--- config.mk ---
export PLATFORM = ihp-sg13g2
export DESIGN_NAME = lamp_fpu_sqrt
export DESIGN_NICKNAME = d
export VERILOG_FILES = /design/src/rtl/lamp_fpu_sqrt_pkg.sv /design/src/rtl/lamp_fpu_sqrt_round.sv /design/src/rtl/lamp_fpu_sqrt.sv
export SDC_FILE = /design/constraint.sdc
export NUM_CORES = 1
export LEC_CHECK = 0
export BUFFER_PORTS_ARGS = -buffer_cell sg13g2_buf_2
export CAP_MARGIN = 30
export CORE_ASPECT_RATIO = 1.75
export CORE_MARGIN = 25
export CORE_UTILIZATION = 60
export CTS_CLUSTER_DIAMETER = 40
export DETAILED_ROUTE_END_ITERATION = 16
export GPL_TIMING_DRIVEN = 0
export PLACE_DENSITY = 0.82
export SYNTH_ARGS = -nofsm -noshare
export SYNTH_HDL_FRONTEND = slang
export SYNTH_SLANG_ARGS = --single-unit
--- constraint.sdc ---
create_clock -name clk -period 2.39 [get_ports clk]
set_input_delay 0.478 -clock clk [delete_from_list [all_inputs] [get_ports clk]]
set_output_delay 0.478 -clock clk [all_outputs]
set_load 0.05 [all_outputs]
--- src/rtl/lamp_fpu_sqrt_pkg.sv ---
// Shared definitions for the lampFPU square-root unit: float field widths,
// exponent bias, canonical special-value encodings and the sqrt FSM states.
// Pure declarations; no logic, no timing, no flow control.
package lamp_fpu_sqrt_pkg;

    localparam int LAMP_FLOAT_S_DW = 1;
    localparam int LAMP_FLOAT_E_DW = 8;
    localparam int LAMP_FLOAT_F_DW = 7;

    localparam logic [LAMP_FLOAT_E_DW-1:0] LAMP_FLOAT_E_BIAS = 8'd127;

    // Radicand holds 1.fffffff aligned so that its integer root has
    // 10 bits: hidden bit, 7 fraction bits, guard and round.
    localparam int LAMP_SQRT_RAD_DW  = 20;
    localparam int LAMP_SQRT_ROOT_DW = 10;
    localparam int LAMP_SQRT_REM_DW  = 12;

    localparam logic [3:0] LAMP_SQRT_LAST_ITER = 4'd9;

    localparam logic [LAMP_FLOAT_E_DW-1:0] LAMP_QNAN_E = 8'hFF;
    localparam logic [LAMP_FLOAT_F_DW-1:0] LAMP_QNAN_F = 7'b1000000;
    localparam logic [LAMP_FLOAT_E_DW-1:0] LAMP_INF_E  = 8'hFF;
    localparam logic [LAMP_FLOAT_F_DW-1:0] LAMP_INF_F  = 7'b0000000;
    localparam logic [LAMP_FLOAT_E_DW-1:0] LAMP_ZERO_E = 8'h00;
    localparam logic [LAMP_FLOAT_F_DW-1:0] LAMP_ZERO_F = 7'b0000000;

    typedef enum logic [1:0] {
        IDLE  = 2'd0,
        ITER  = 2'd1,
        ROUND = 2'd2,
        DONE  = 2'd3
    } sqrt_state_t;

endpackage

--- src/rtl/lamp_fpu_sqrt_round.sv ---
// Rounds the 8-bit root (hidden bit + 7 fraction bits) using guard/round/sticky.
// Latency: combinational. Backpressure: none.
// LAMPFPU_SQRT_RNE_EN selects round-to-nearest-even; otherwise truncation.
// Ports: mant_i root with hidden bit, g_i/r_i/s_i guard/round/sticky,
//        f_o rounded fraction, exp_inc_o set when rounding carries to 2.0.
module lamp_fpu_sqrt_round
    import lamp_fpu_sqrt_pkg::*;
(
    input  logic [LAMP_FLOAT_F_DW:0]   mant_i,
    input  logic                       g_i,
    input  logic                       r_i,
    input  logic                       s_i,
    output logic [LAMP_FLOAT_F_DW-1:0] f_o,
    output logic                       exp_inc_o
);

`ifdef LAMPFPU_SQRT_RNE_EN
    logic                       round_up;
    logic [LAMP_FLOAT_F_DW+1:0] sum;
    logic                       unused_hidden;

    always_comb begin
        // Above half, or exactly half with an odd lsb, rounds up.
        round_up  = g_i & (r_i | s_i | mant_i[0]);
        sum       = {1'b0, mant_i} + {{(LAMP_FLOAT_F_DW+1){1'b0}}, round_up};
        // A carry out leaves the low bits all zero, i.e. 1.0 at exponent+1.
        f_o       = sum[LAMP_FLOAT_F_DW-1:0];
        exp_inc_o = sum[LAMP_FLOAT_F_DW+1];
    end

    assign unused_hidden = sum[LAMP_FLOAT_F_DW];
`else
    logic unused_grs;

    assign f_o        = mant_i[LAMP_FLOAT_F_DW-1:0];
    assign exp_inc_o  = 1'b0;
    assign unused_grs = ^{mant_i[LAMP_FLOAT_F_DW], g_i, r_i, s_i};
`endif

endmodule

--- src/rtl/lamp_fpu_sqrt.sv ---
// Multi-cycle restoring square root for the lampFPU 1/8/7 float format.
// Latency: 1 edge for special operands, 12 edges for normal ones (10 ITER + ROUND + DONE).
// Backpressure: none; doSqrt_i is only sampled in IDLE and ignored while busy.
// Ports: clk/rst (async active-high), doSqrt_i start level, unpacked operand
//        (sign, biased exponent, mantissa with hidden bit, class flags),
//        valid_o one-cycle pulse, s/e/f_res_o held until the next result.
// Build option: LAMPFPU_SQRT_RNE_EN enables round-to-nearest-even.
module lamp_fpu_sqrt
    import lamp_fpu_sqrt_pkg::*;
(
    input  logic                       clk,
    input  logic                       rst,
    input  logic                       doSqrt_i,
    input  logic                       signum_op_i,
    input  logic [LAMP_FLOAT_E_DW-1:0] extExp_op_i,
    input  logic [LAMP_FLOAT_F_DW:0]   extMant_op_i,
    input  logic                       isZero_op_i,
    input  logic                       isInf_op_i,
    input  logic                       isSNAN_op_i,
    input  logic                       isQNAN_op_i,
    output logic                       valid_o,
    output logic                       s_res_o,
    output logic [LAMP_FLOAT_E_DW-1:0] e_res_o,
    output logic [LAMP_FLOAT_F_DW-1:0] f_res_o
);

    sqrt_state_t                      state_q, state_d;
    logic [3:0]                       cnt_q, cnt_d;
    logic [LAMP_SQRT_RAD_DW-1:0]      rad_q, rad_d;
    logic [LAMP_SQRT_REM_DW-1:0]      rem_q, rem_d;
    logic [LAMP_SQRT_ROOT_DW-1:0]     root_q, root_d;
    logic [LAMP_FLOAT_S_DW-1:0]       sgn_q, sgn_d;
    logic [LAMP_FLOAT_E_DW-1:0]       exp_q, exp_d;
    logic [LAMP_FLOAT_F_DW-1:0]       frac_q, frac_d;
    logic                             s_res_q, s_res_d;
    logic [LAMP_FLOAT_E_DW-1:0]       e_res_q, e_res_d;
    logic [LAMP_FLOAT_F_DW-1:0]       f_res_q, f_res_d;
    logic                             valid_q, valid_d;

    logic [LAMP_SQRT_REM_DW+1:0]      rem_t;
    logic [LAMP_SQRT_REM_DW+1:0]      trial;
    logic [LAMP_SQRT_REM_DW+1:0]      diff;
    logic [LAMP_FLOAT_E_DW:0]         exp_sum;
    logic                             exp_odd;
    logic [LAMP_FLOAT_F_DW-1:0]       rnd_f;
    logic                             rnd_inc;
    logic                             unused_bits;

    lamp_fpu_sqrt_round u_round (
        .mant_i    (root_q[LAMP_SQRT_ROOT_DW-1:2]),
        .g_i       (root_q[1]),
        .r_i       (root_q[0]),
        .s_i       (|rem_q),
        .f_o       (rnd_f),
        .exp_inc_o (rnd_inc)
    );

    always_comb begin
        state_d = state_q;
        cnt_d   = cnt_q;
        rad_d   = rad_q;
        rem_d   = rem_q;
        root_d  = root_q;
        sgn_d   = sgn_q;
        exp_d   = exp_q;
        frac_d  = frac_q;
        s_res_d = s_res_q;
        e_res_d = e_res_q;
        f_res_d = f_res_q;
        valid_d = 1'b0;

        // One restoring step: bring down two radicand bits, try subtracting 4q+1.
        rem_t = {rem_q, rad_q[LAMP_SQRT_RAD_DW-1 -: 2]};
        trial = {2'b00, root_q, 2'b01};
        diff  = rem_t - trial;

        // Unbiased exponent is odd exactly when the biased one is even.
        // (e-127-odd)>>>1 + 127 simplifies to floor((e+127)/2).
        exp_odd = ~extExp_op_i[0];
        exp_sum = {1'b0, extExp_op_i} + {1'b0, LAMP_FLOAT_E_BIAS};

        unique case (state_q)
            IDLE: begin
                if (doSqrt_i) begin
                    cnt_d  = '0;
                    rem_d  = '0;
                    root_d = '0;
                    frac_d = '0;
                    sgn_d  = 1'b0;
                    exp_d  = exp_sum[LAMP_FLOAT_E_DW:1];
                    // Align 1.fffffff (or 2x that for odd exponents) so the
                    // 10-bit integer root carries hidden, fraction, guard, round.
                    rad_d  = exp_odd ? {extMant_op_i, 12'b0}
                                     : {1'b0, extMant_op_i, 11'b0};
                    state_d = ITER;
                    if (isSNAN_op_i || isQNAN_op_i) begin
                        exp_d   = LAMP_QNAN_E;
                        frac_d  = LAMP_QNAN_F;
                        state_d = DONE;
                    end else if (isZero_op_i || !extMant_op_i[LAMP_FLOAT_F_DW]) begin
                        // Denormals flush to a zero of the operand's sign.
                        sgn_d   = signum_op_i;
                        exp_d   = LAMP_ZERO_E;
                        frac_d  = LAMP_ZERO_F;
                        state_d = DONE;
                    end else if (signum_op_i) begin
                        exp_d   = LAMP_QNAN_E;
                        frac_d  = LAMP_QNAN_F;
                        state_d = DONE;
                    end else if (isInf_op_i) begin
                        exp_d   = LAMP_INF_E;
                        frac_d  = LAMP_INF_F;
                        state_d = DONE;
                    end
                end
            end
            ITER: begin
                if (rem_t >= trial) begin
                    rem_d  = diff[LAMP_SQRT_REM_DW-1:0];
                    root_d = {root_q[LAMP_SQRT_ROOT_DW-2:0], 1'b1};
                end else begin
                    rem_d  = rem_t[LAMP_SQRT_REM_DW-1:0];
                    root_d = {root_q[LAMP_SQRT_ROOT_DW-2:0], 1'b0};
                end
                rad_d = {rad_q[LAMP_SQRT_RAD_DW-3:0], 2'b00};
                if (cnt_q == LAMP_SQRT_LAST_ITER) begin
                    state_d = ROUND;
                end else begin
                    cnt_d = cnt_q + 4'd1;
                end
            end
            ROUND: begin
                frac_d  = rnd_f;
                exp_d   = exp_q + {{(LAMP_FLOAT_E_DW-1){1'b0}}, rnd_inc};
                state_d = DONE;
            end
            DONE: begin
                s_res_d = sgn_q;
                e_res_d = exp_q;
                f_res_d = frac_q;
                valid_d = 1'b1;
                state_d = IDLE;
            end
            default: state_d = IDLE;
        endcase
    end

    // The remainder never exceeds 2q, so the top difference bits stay zero.
    assign unused_bits = ^{diff[LAMP_SQRT_REM_DW+1 -: 2], exp_sum[0]};

    always_ff @(posedge clk or posedge rst) begin
        if (rst) begin
            state_q <= IDLE;
            cnt_q   <= '0;
            rad_q   <= '0;
            rem_q   <= '0;
            root_q  <= '0;
            sgn_q   <= '0;
            exp_q   <= '0;
            frac_q  <= '0;
            s_res_q <= 1'b0;
            e_res_q <= '0;
            f_res_q <= '0;
            valid_q <= 1'b0;
        end else begin
            state_q <= state_d;
            cnt_q   <= cnt_d;
            rad_q   <= rad_d;
            rem_q   <= rem_d;
            root_q  <= root_d;
            sgn_q   <= sgn_d;
            exp_q   <= exp_d;
            frac_q  <= frac_d;
            s_res_q <= s_res_d;
            e_res_q <= e_res_d;
            f_res_q <= f_res_d;
            valid_q <= valid_d;
        end
    end

    assign valid_o = valid_q;
    assign s_res_o = s_res_q;
    assign e_res_o = e_res_q;
    assign f_res_o = f_res_q;

endmodule

==> results_dict.tcl, run 1 <==
set metrics [dict create \
    dp_cells 528 \
    maxCapViolCount 0 \
    wl_metal4_mm 1.51 \
    violations "max-fanout violations" \
    rrSetupSlack_ns 0.31 \
    n_antenna_cell 0 \
    ios 41 \
    drv_fanout 1 \
    yosys.area_share.simple_pct 20.2 \
    cp-end-kind "register" \
    yosys_most_used_dff "dfrbpq_1" \
    die_y_um 199 \
    clkLatencyLatePin_ns 0.29 \
    finClkSkew_ns 0.00732 \
    drt_iter0_drc 327 \
    synthesis.area_um2 7590 \
    synthCells 456 \
    chipWidth_um 135 \
    clock.fmax_mhz 481 \
    ant_nets 0 \
    ir_worst_vdd_uv 6400 \
    cp-start-kind "register" \
    nNetsFinal 571 \
    final-hold-violation-count 0 \
    power_leakage_nw 273 \
    final_max_slew_viol_count 0 \
    pwr_density_cell_nw_per_um2 734 \
    grt_setup_unrepaired "no" \
    setup_violations 0 \
    grt_pass1_wl_mm 24.8 \
    io_buffers 39 \
    layout.area.seq_um2 3430 \
    max_slew_margin_pct 85.4 \
    crit_type "register to register" \
    remaining_drc_errors 0 \
    yosysWarnings 1 \
    critPathMaxFanout 8 \
    grt_pass1_vias 3604 \
    period_minus_slack_ns 2.08 \
    postCtsSetupBuffers 0 \
    multiInputGateArea_um2 3330 \
    synth.top_cells.by_area "dfrbpq_1, mux2_1, o21ai_1, buf_8, nand2_1" \
    internal_power_mw 4.51 \
    area_growth_pct 18.4 \
    post_cts_resized 0 \
    tightest_slew_ns 0.367 \
    path_clk_slew_ns 0.03 \
    synth-compound-area-share_pct 14.5 \
    cts-root-buf "buf_8" \
    antenna_found_initial 0 \
    yosysUniqueCellTypes 37 \
    via_per_inst 6.89 \
    fin_crit_sh_pct 87.1 \
    synth.avg_cell_area_um2 16.6 \
    synth_top_cell_area_share_pct 45.2 \
    synth_xor_area_share_pct 3.25 \
    clkPwrFrac_pct 21.6 \
    cts.sinks 70 \
    wl_mm 15.7 \
    dr_wl_metal3_mm 5.64 \
    rows 38 \
    cts_buffers 17 \
    wl_metal2_mm 8.54 \
    synth_comb_area_leader "simple AND/OR/NAND/NOR gates" \
    crit_arrival_ns 2.24 \
    synth_nets 480 \
    initial_core_util_pct 62.5 \
    switching_share_pct 31.6 \
    synthMuxAreaShare_pct 5.98 \
    finalSetupTns_ns 0 \
    seq_area_frac_synth_pct 45.2 \
    place.gp.congestion 0.503 \
    outcome "finished, violations left" \
    ctsHoldBuffers 0 \
    wire_per_inst_um 28.3 \
    fillCellCount 506 \
    dieArea_um2 26800 \
    grtUsageTotal_pct 8.44 \
    grt_max_degree 17 \
    num_tap_cells 0 \
    critPathRequiredTime_ns 2.54 \
    synth_area_leader_cell "dfrbpq_1" \
    cts.path.max_buffers 2 \
    hold_class "register to register" \
    vias 3823 \
    tritoncts "done" \
    fin_util_pct 74.0 \
    final_area_um2 8980 \
    switching_power_mw 2.08 \
    ys_seq_elements 70 \
    ctsHtreeMaxLevel 4 \
    share_comb_of_total_power_pct 40.6 \
    p_seq_share_pct 37.8 \
    drive_above_1_share_pct 15.9 \
    dpl_cell_area_um2 8180 \
    core_um2 12100 \
    hpwl_mm 12.1 \
    first_pass_iters 5 \
    overflow 0 \
    instances_no_fill 555 \
]
[power groups by stage]
stage                     Clock (mW)  Sequential [mW]  Combinational (mW)
after floorplan                    0             2.64                1.81
after global placement             0             2.49                2.45
after detailed placement           0             2.50                2.63
after CTS                       1.43             2.49                2.66
after global routing            1.48             2.52                2.90
final                           1.42             2.49                2.68
[area by class of cell]
type	instances	area share, %
plain buffers	39	7.11
clock buffers	17	8.34
repair buffers	72	6.60
flip-flops and latches	70	38.2
clock inverters	10	0.606
multi-input cells	314	37.1
inverters	33	2.04
[path summary, 6_finish.rpt]
check                           from        end  cells past startpoint
max                        root_q[0]   rem_q[7]                     12
max reg2reg                root_q[0]   rem_q[7]                     12
max in group asynchronous        rst  root_q[9]                      6
min reg2reg                rad_q[15]  rad_q[15]                      2
min in group asynchronous        rst  root_q[2]                      3
min                        rad_q[15]  rad_q[15]                      2
[routing by layer]
metal   vias to the layer above  global-route usage, %  part of all wire, %
Metal1                     1834                      -                    -
Metal2                     1777                   23.8                   54
Metal3                      208                   10.6                   36
Metal4                        4                  0.871                  9.6
Metal5                        -                      0                 0.14
[cells by family after synthesis]
logic type | Yosys count
AO/OA/AOI/OAI | 105
XOR/XNOR | 17
buffers and inverters | 72
flip-flops | 70
multiplexers | 25
AND/OR/NAND/NOR | 167
[worst max-delay path, stage by stage, from the launching register on]
cell      delay, ns
dfrbpq_1       0.25
nor2b_2        0.15
o21ai_1        0.11
a221oi_1       0.29
nand4_1        0.18
nand4_1        0.14
a21oi_2        0.06
a221oi_1       0.10
buf_4          0.16
buf_16         0.08
buf_1          0.16
or4_1          0.15
nand4_1        0.11
[sequential cells by signal, summed over array words and instances, names as in the netlist]
| register | count |
|---|---|
| rem_q | 12 |
| state_q | 2 |
| e_res_o | 8 |
| rad_q | 9 |
| root_q | 10 |
| exp_q | 8 |
| frac_q | 7 |
| sgn_q | 1 |
| cnt_q | 4 |
| s_res_o | 1 |
| valid_o | 1 |
| f_res_o | 7 |
[layout by cell type (no fill, tap or decap), types with 15 or more instances in the layout]
cell type	instances
and2_1	15
nand2_1	37
buf_2	39
inv_1	41
buf_1	52
a22oi_1	24
a21oi_1	23
o21ai_1	34
nor2_1	19
nor3_1	24
dfrbpq_1	70
mux2_1	25
buf_16	19
[through the flow]
stage                     power [mW]  worst slack [ns]  hold WS (ns)
after floorplan                 4.46             0.483         0.263
after global placement          4.94            0.0295         0.274
after detailed placement        5.13             0.343         0.278
after CTS                       6.59             0.324         0.286
after global routing            6.91             0.123         0.314
final                           6.59             0.309         0.286
[cells in the mapped netlist, types with 2 or more instances]
cell type and n:
dfrbpq_1 70, xor2_1 7, nor2_1 19, a22oi_1 24, a21oi_1 23, buf_8 13, o21ai_1 34, and2_1 15
a221oi_1 8, buf_4 4, xnor2_1 10, nand4_1 11, nand2_1 37, mux2_1 25, inv_2 2, a21oi_2 2
nand2b_1 12, nand3b_1 10, inv_1 31, a21o_1 13, nor3_1 24, nor2b_1 14, or4_1 2, or3_1 2
buf_1 19, nand3_1 12, buf_16 3
(Power assumes the default switching activity.)
==> run 2: changes to the inputs <==
REMOVE_ABC_BUFFERS = 1   (was default)
==> results_dict.tcl, run 2 (synthesis gave the netlist of run 1 again) <==
set metrics [dict create \
    num_tap_cells 0 \
    ios 41 \
    critPathMaxFanout 8 \
    power_leakage_nw 293 \
    setup_violations 0 \
    largest_reg_flops 12 \
    layout_commonest_cell "dfrbpq_1" \
    antenna_found_initial 0 \
    tritoncts "done" \
    r2r_start "root_q[0]" \
    critPathTopFamily "compound AO/OA/AOI/OAI gates" \
    holdWs_ns 0.288 \
    area_growth_pct 11.7 \
    cpPeakStageDelay_ns 0.28 \
    io_buffers 40 \
    outcome "finished, violations left" \
    reg2reg_to "root_q[0]" \
    overflow 0 \
    final_cell_mix "dfrbpq_1, buf_1, buf_2" \
    endpoint "root_q[0]" \
    fin_crit_sh_pct 89.2 \
    initial_core_util_pct 62.5 \
    finClkSkew_ns 0.00529 \
    die_y_um 199 \
    via_per_inst 6.74 \
    clkLatencyLatePin_ns 0.29 \
    nNetsFinal 549 \
    final_area_um2 8470 \
    wl_metal4_mm 1.19 \
    crit_arrival_ns 2.31 \
    place.gp.congestion 0.500 \
    ctsHtreeMaxLevel 4 \
    cts-root-buf "buf_8" \
    period_minus_slack_ns 2.13 \
    path_clk_slew_ns 0.03 \
    grt_setup_unrepaired "no" \
    final_max_slew_viol_count 0 \
    fillCellCount 548 \
    grt_max_degree 17 \
    dp_cells 502 \
    grt_pass1_vias 3434 \
    critPathRequiredTime_ns 2.57 \
    path_buf_inv 3 \
    cts.sinks 70 \
    ant_nets 0 \
    cp.depth 12 \
    cp-startpoint "root_q[0]" \
    first_pass_iters 5 \
    ir_worst_vdd_uv 9870 \
    final-hold-violation-count 0 \
    n_antenna_cell 0 \
    grt_pass1_wl_mm 23.7 \
    cp-end-kind "register" \
    cts.path.max_buffers 2 \
    maxCapViolCount 0 \
    dpl_cell_area_um2 7640 \
    finalSetupTns_ns 0 \
    clock.fmax_mhz 469 \
    dieArea_um2 26800 \
    tightest_slew_ns 0.421 \
    cp-start-kind "register" \
    vias 3593 \
    dr_wl_metal3_mm 5.31 \
    cts_buffers 17 \
    violations "max-fanout violations" \
    pwr_density_cell_nw_per_um2 734 \
    drv_fanout 1 \
    hpwl_mm 10.9 \
    max_slew_margin_pct 83.2 \
    core_um2 12100 \
    top_register "rem_q" \
    remaining_drc_errors 0 \
    drt_iter0_drc 266 \
    instances_no_fill 533 \
    wl_metal2_mm 8.45 \
    wire_per_inst_um 28.1 \
    cp_slowest_cell "a221oi_1" \
    hold_class "register to register" \
    crit_type "register to register" \
    grtUsageTotal_pct 7.95 \
    drive_above_1_share_pct 13.3 \
    rows 38 \
    worstRegToRegCells 12 \
    rrSetupSlack_ns 0.26 \
    largest_registers "rem_q: 12 flops, root_q: 10 flops, rad_q: 9 flops" \
    wl_mm 15.0 \
    worstPathCellList "nor2b_2 > o21ai_1 > a221oi_1 > nand4_1 > nand4_1 > a21oi_2 > a221oi_1 > buf_2 > buf_1 > buf_1 > o21ai_1 > a21o_1" \
    chipWidth_um 135 \
]
## run 2: cell types whose count changed in the layout (fill, tap and decap cells not counted), sizes merged
cell / previous run / this run
buf: 128 / 106
## run 2: cell type report
| cell class | count | area [um^2] | area share, % |
|---|---|---|---|
| Timing Repair Buffer | 89 | 722 | 8.52 |
| Inverter | 33 | 183 | 2.16 |
| Multi-Input combinational cell | 314 | 3330 | 39.4 |
| Clock buffer | 17 | 749 | 8.84 |
| Sequential cell | 70 | 3430 | 40.5 |
| Clock inverter | 10 | 54.4 | 0.642 |
## run 2: worst min-delay path by stage
| stage | startpoint | end | slack [ns] | cells past startpoint |
|---|---|---|---|---|
| after floorplan | rad_q[11] | rad_q[11] | 0.26 | 2 |
| after global placement | rad_q[16] | rad_q[16] | 0.27 | 2 |
| after detailed placement | rad_q[15] | rad_q[15] | 0.28 | 2 |
| after CTS | rad_q[15] | rad_q[15] | 0.29 | 2 |
| after global routing | rad_q[11] | rad_q[11] | 0.31 | 2 |
| final | rad_q[15] | rad_q[15] | 0.29 | 2 |
## run 2: stage by stage
step | setup WS (ns) | power, mW | utilization (%)
after global placement | -0.0863 | 4.52 | 60.2
after detailed placement | 0.212 | 4.69 | 62.9
after global routing | 0.0406 | 6.53 | 69.8
after floorplan | 0.392 | 4.05 | -
after CTS | 0.183 | 6.18 | 69.6
final | 0.257 | 6.22 | 69.8
## run 2: what timing repair did
action	4_1_cts	5_1_grt
setup buffers	0	4
setup endpoints to repair	0	4
gates resized for setup	0	1
hold buffers	0	0
## run 2: per-layer routing
metal / vias up / share of wire, % / GRT usage [%]
Metal3: 167 / 35 / 10.1
Metal1: 1786 / - / -
Metal2: 1636 / 56 / 22.7
Metal4: 4 / 7.9 / 0.410
Metal5: - / 0.13 / 0
## run 2: worst register-to-register path, stage delays in order (launching register included)
cell      delay [ns]
dfrbpq_1        0.24
nor2b_2         0.14
o21ai_1         0.12
a221oi_1        0.28
nand4_1         0.17
nand4_1         0.14
a21oi_2         0.06
a221oi_1        0.13
buf_2           0.18
buf_1           0.15
buf_1           0.19
o21ai_1         0.10
a21o_1          0.12
## run 2: power by group
part,switching [mW],internal (mW)
Combinational,1.31,0.899
Sequential,0.282,2.29
Clock,0.417,1.01
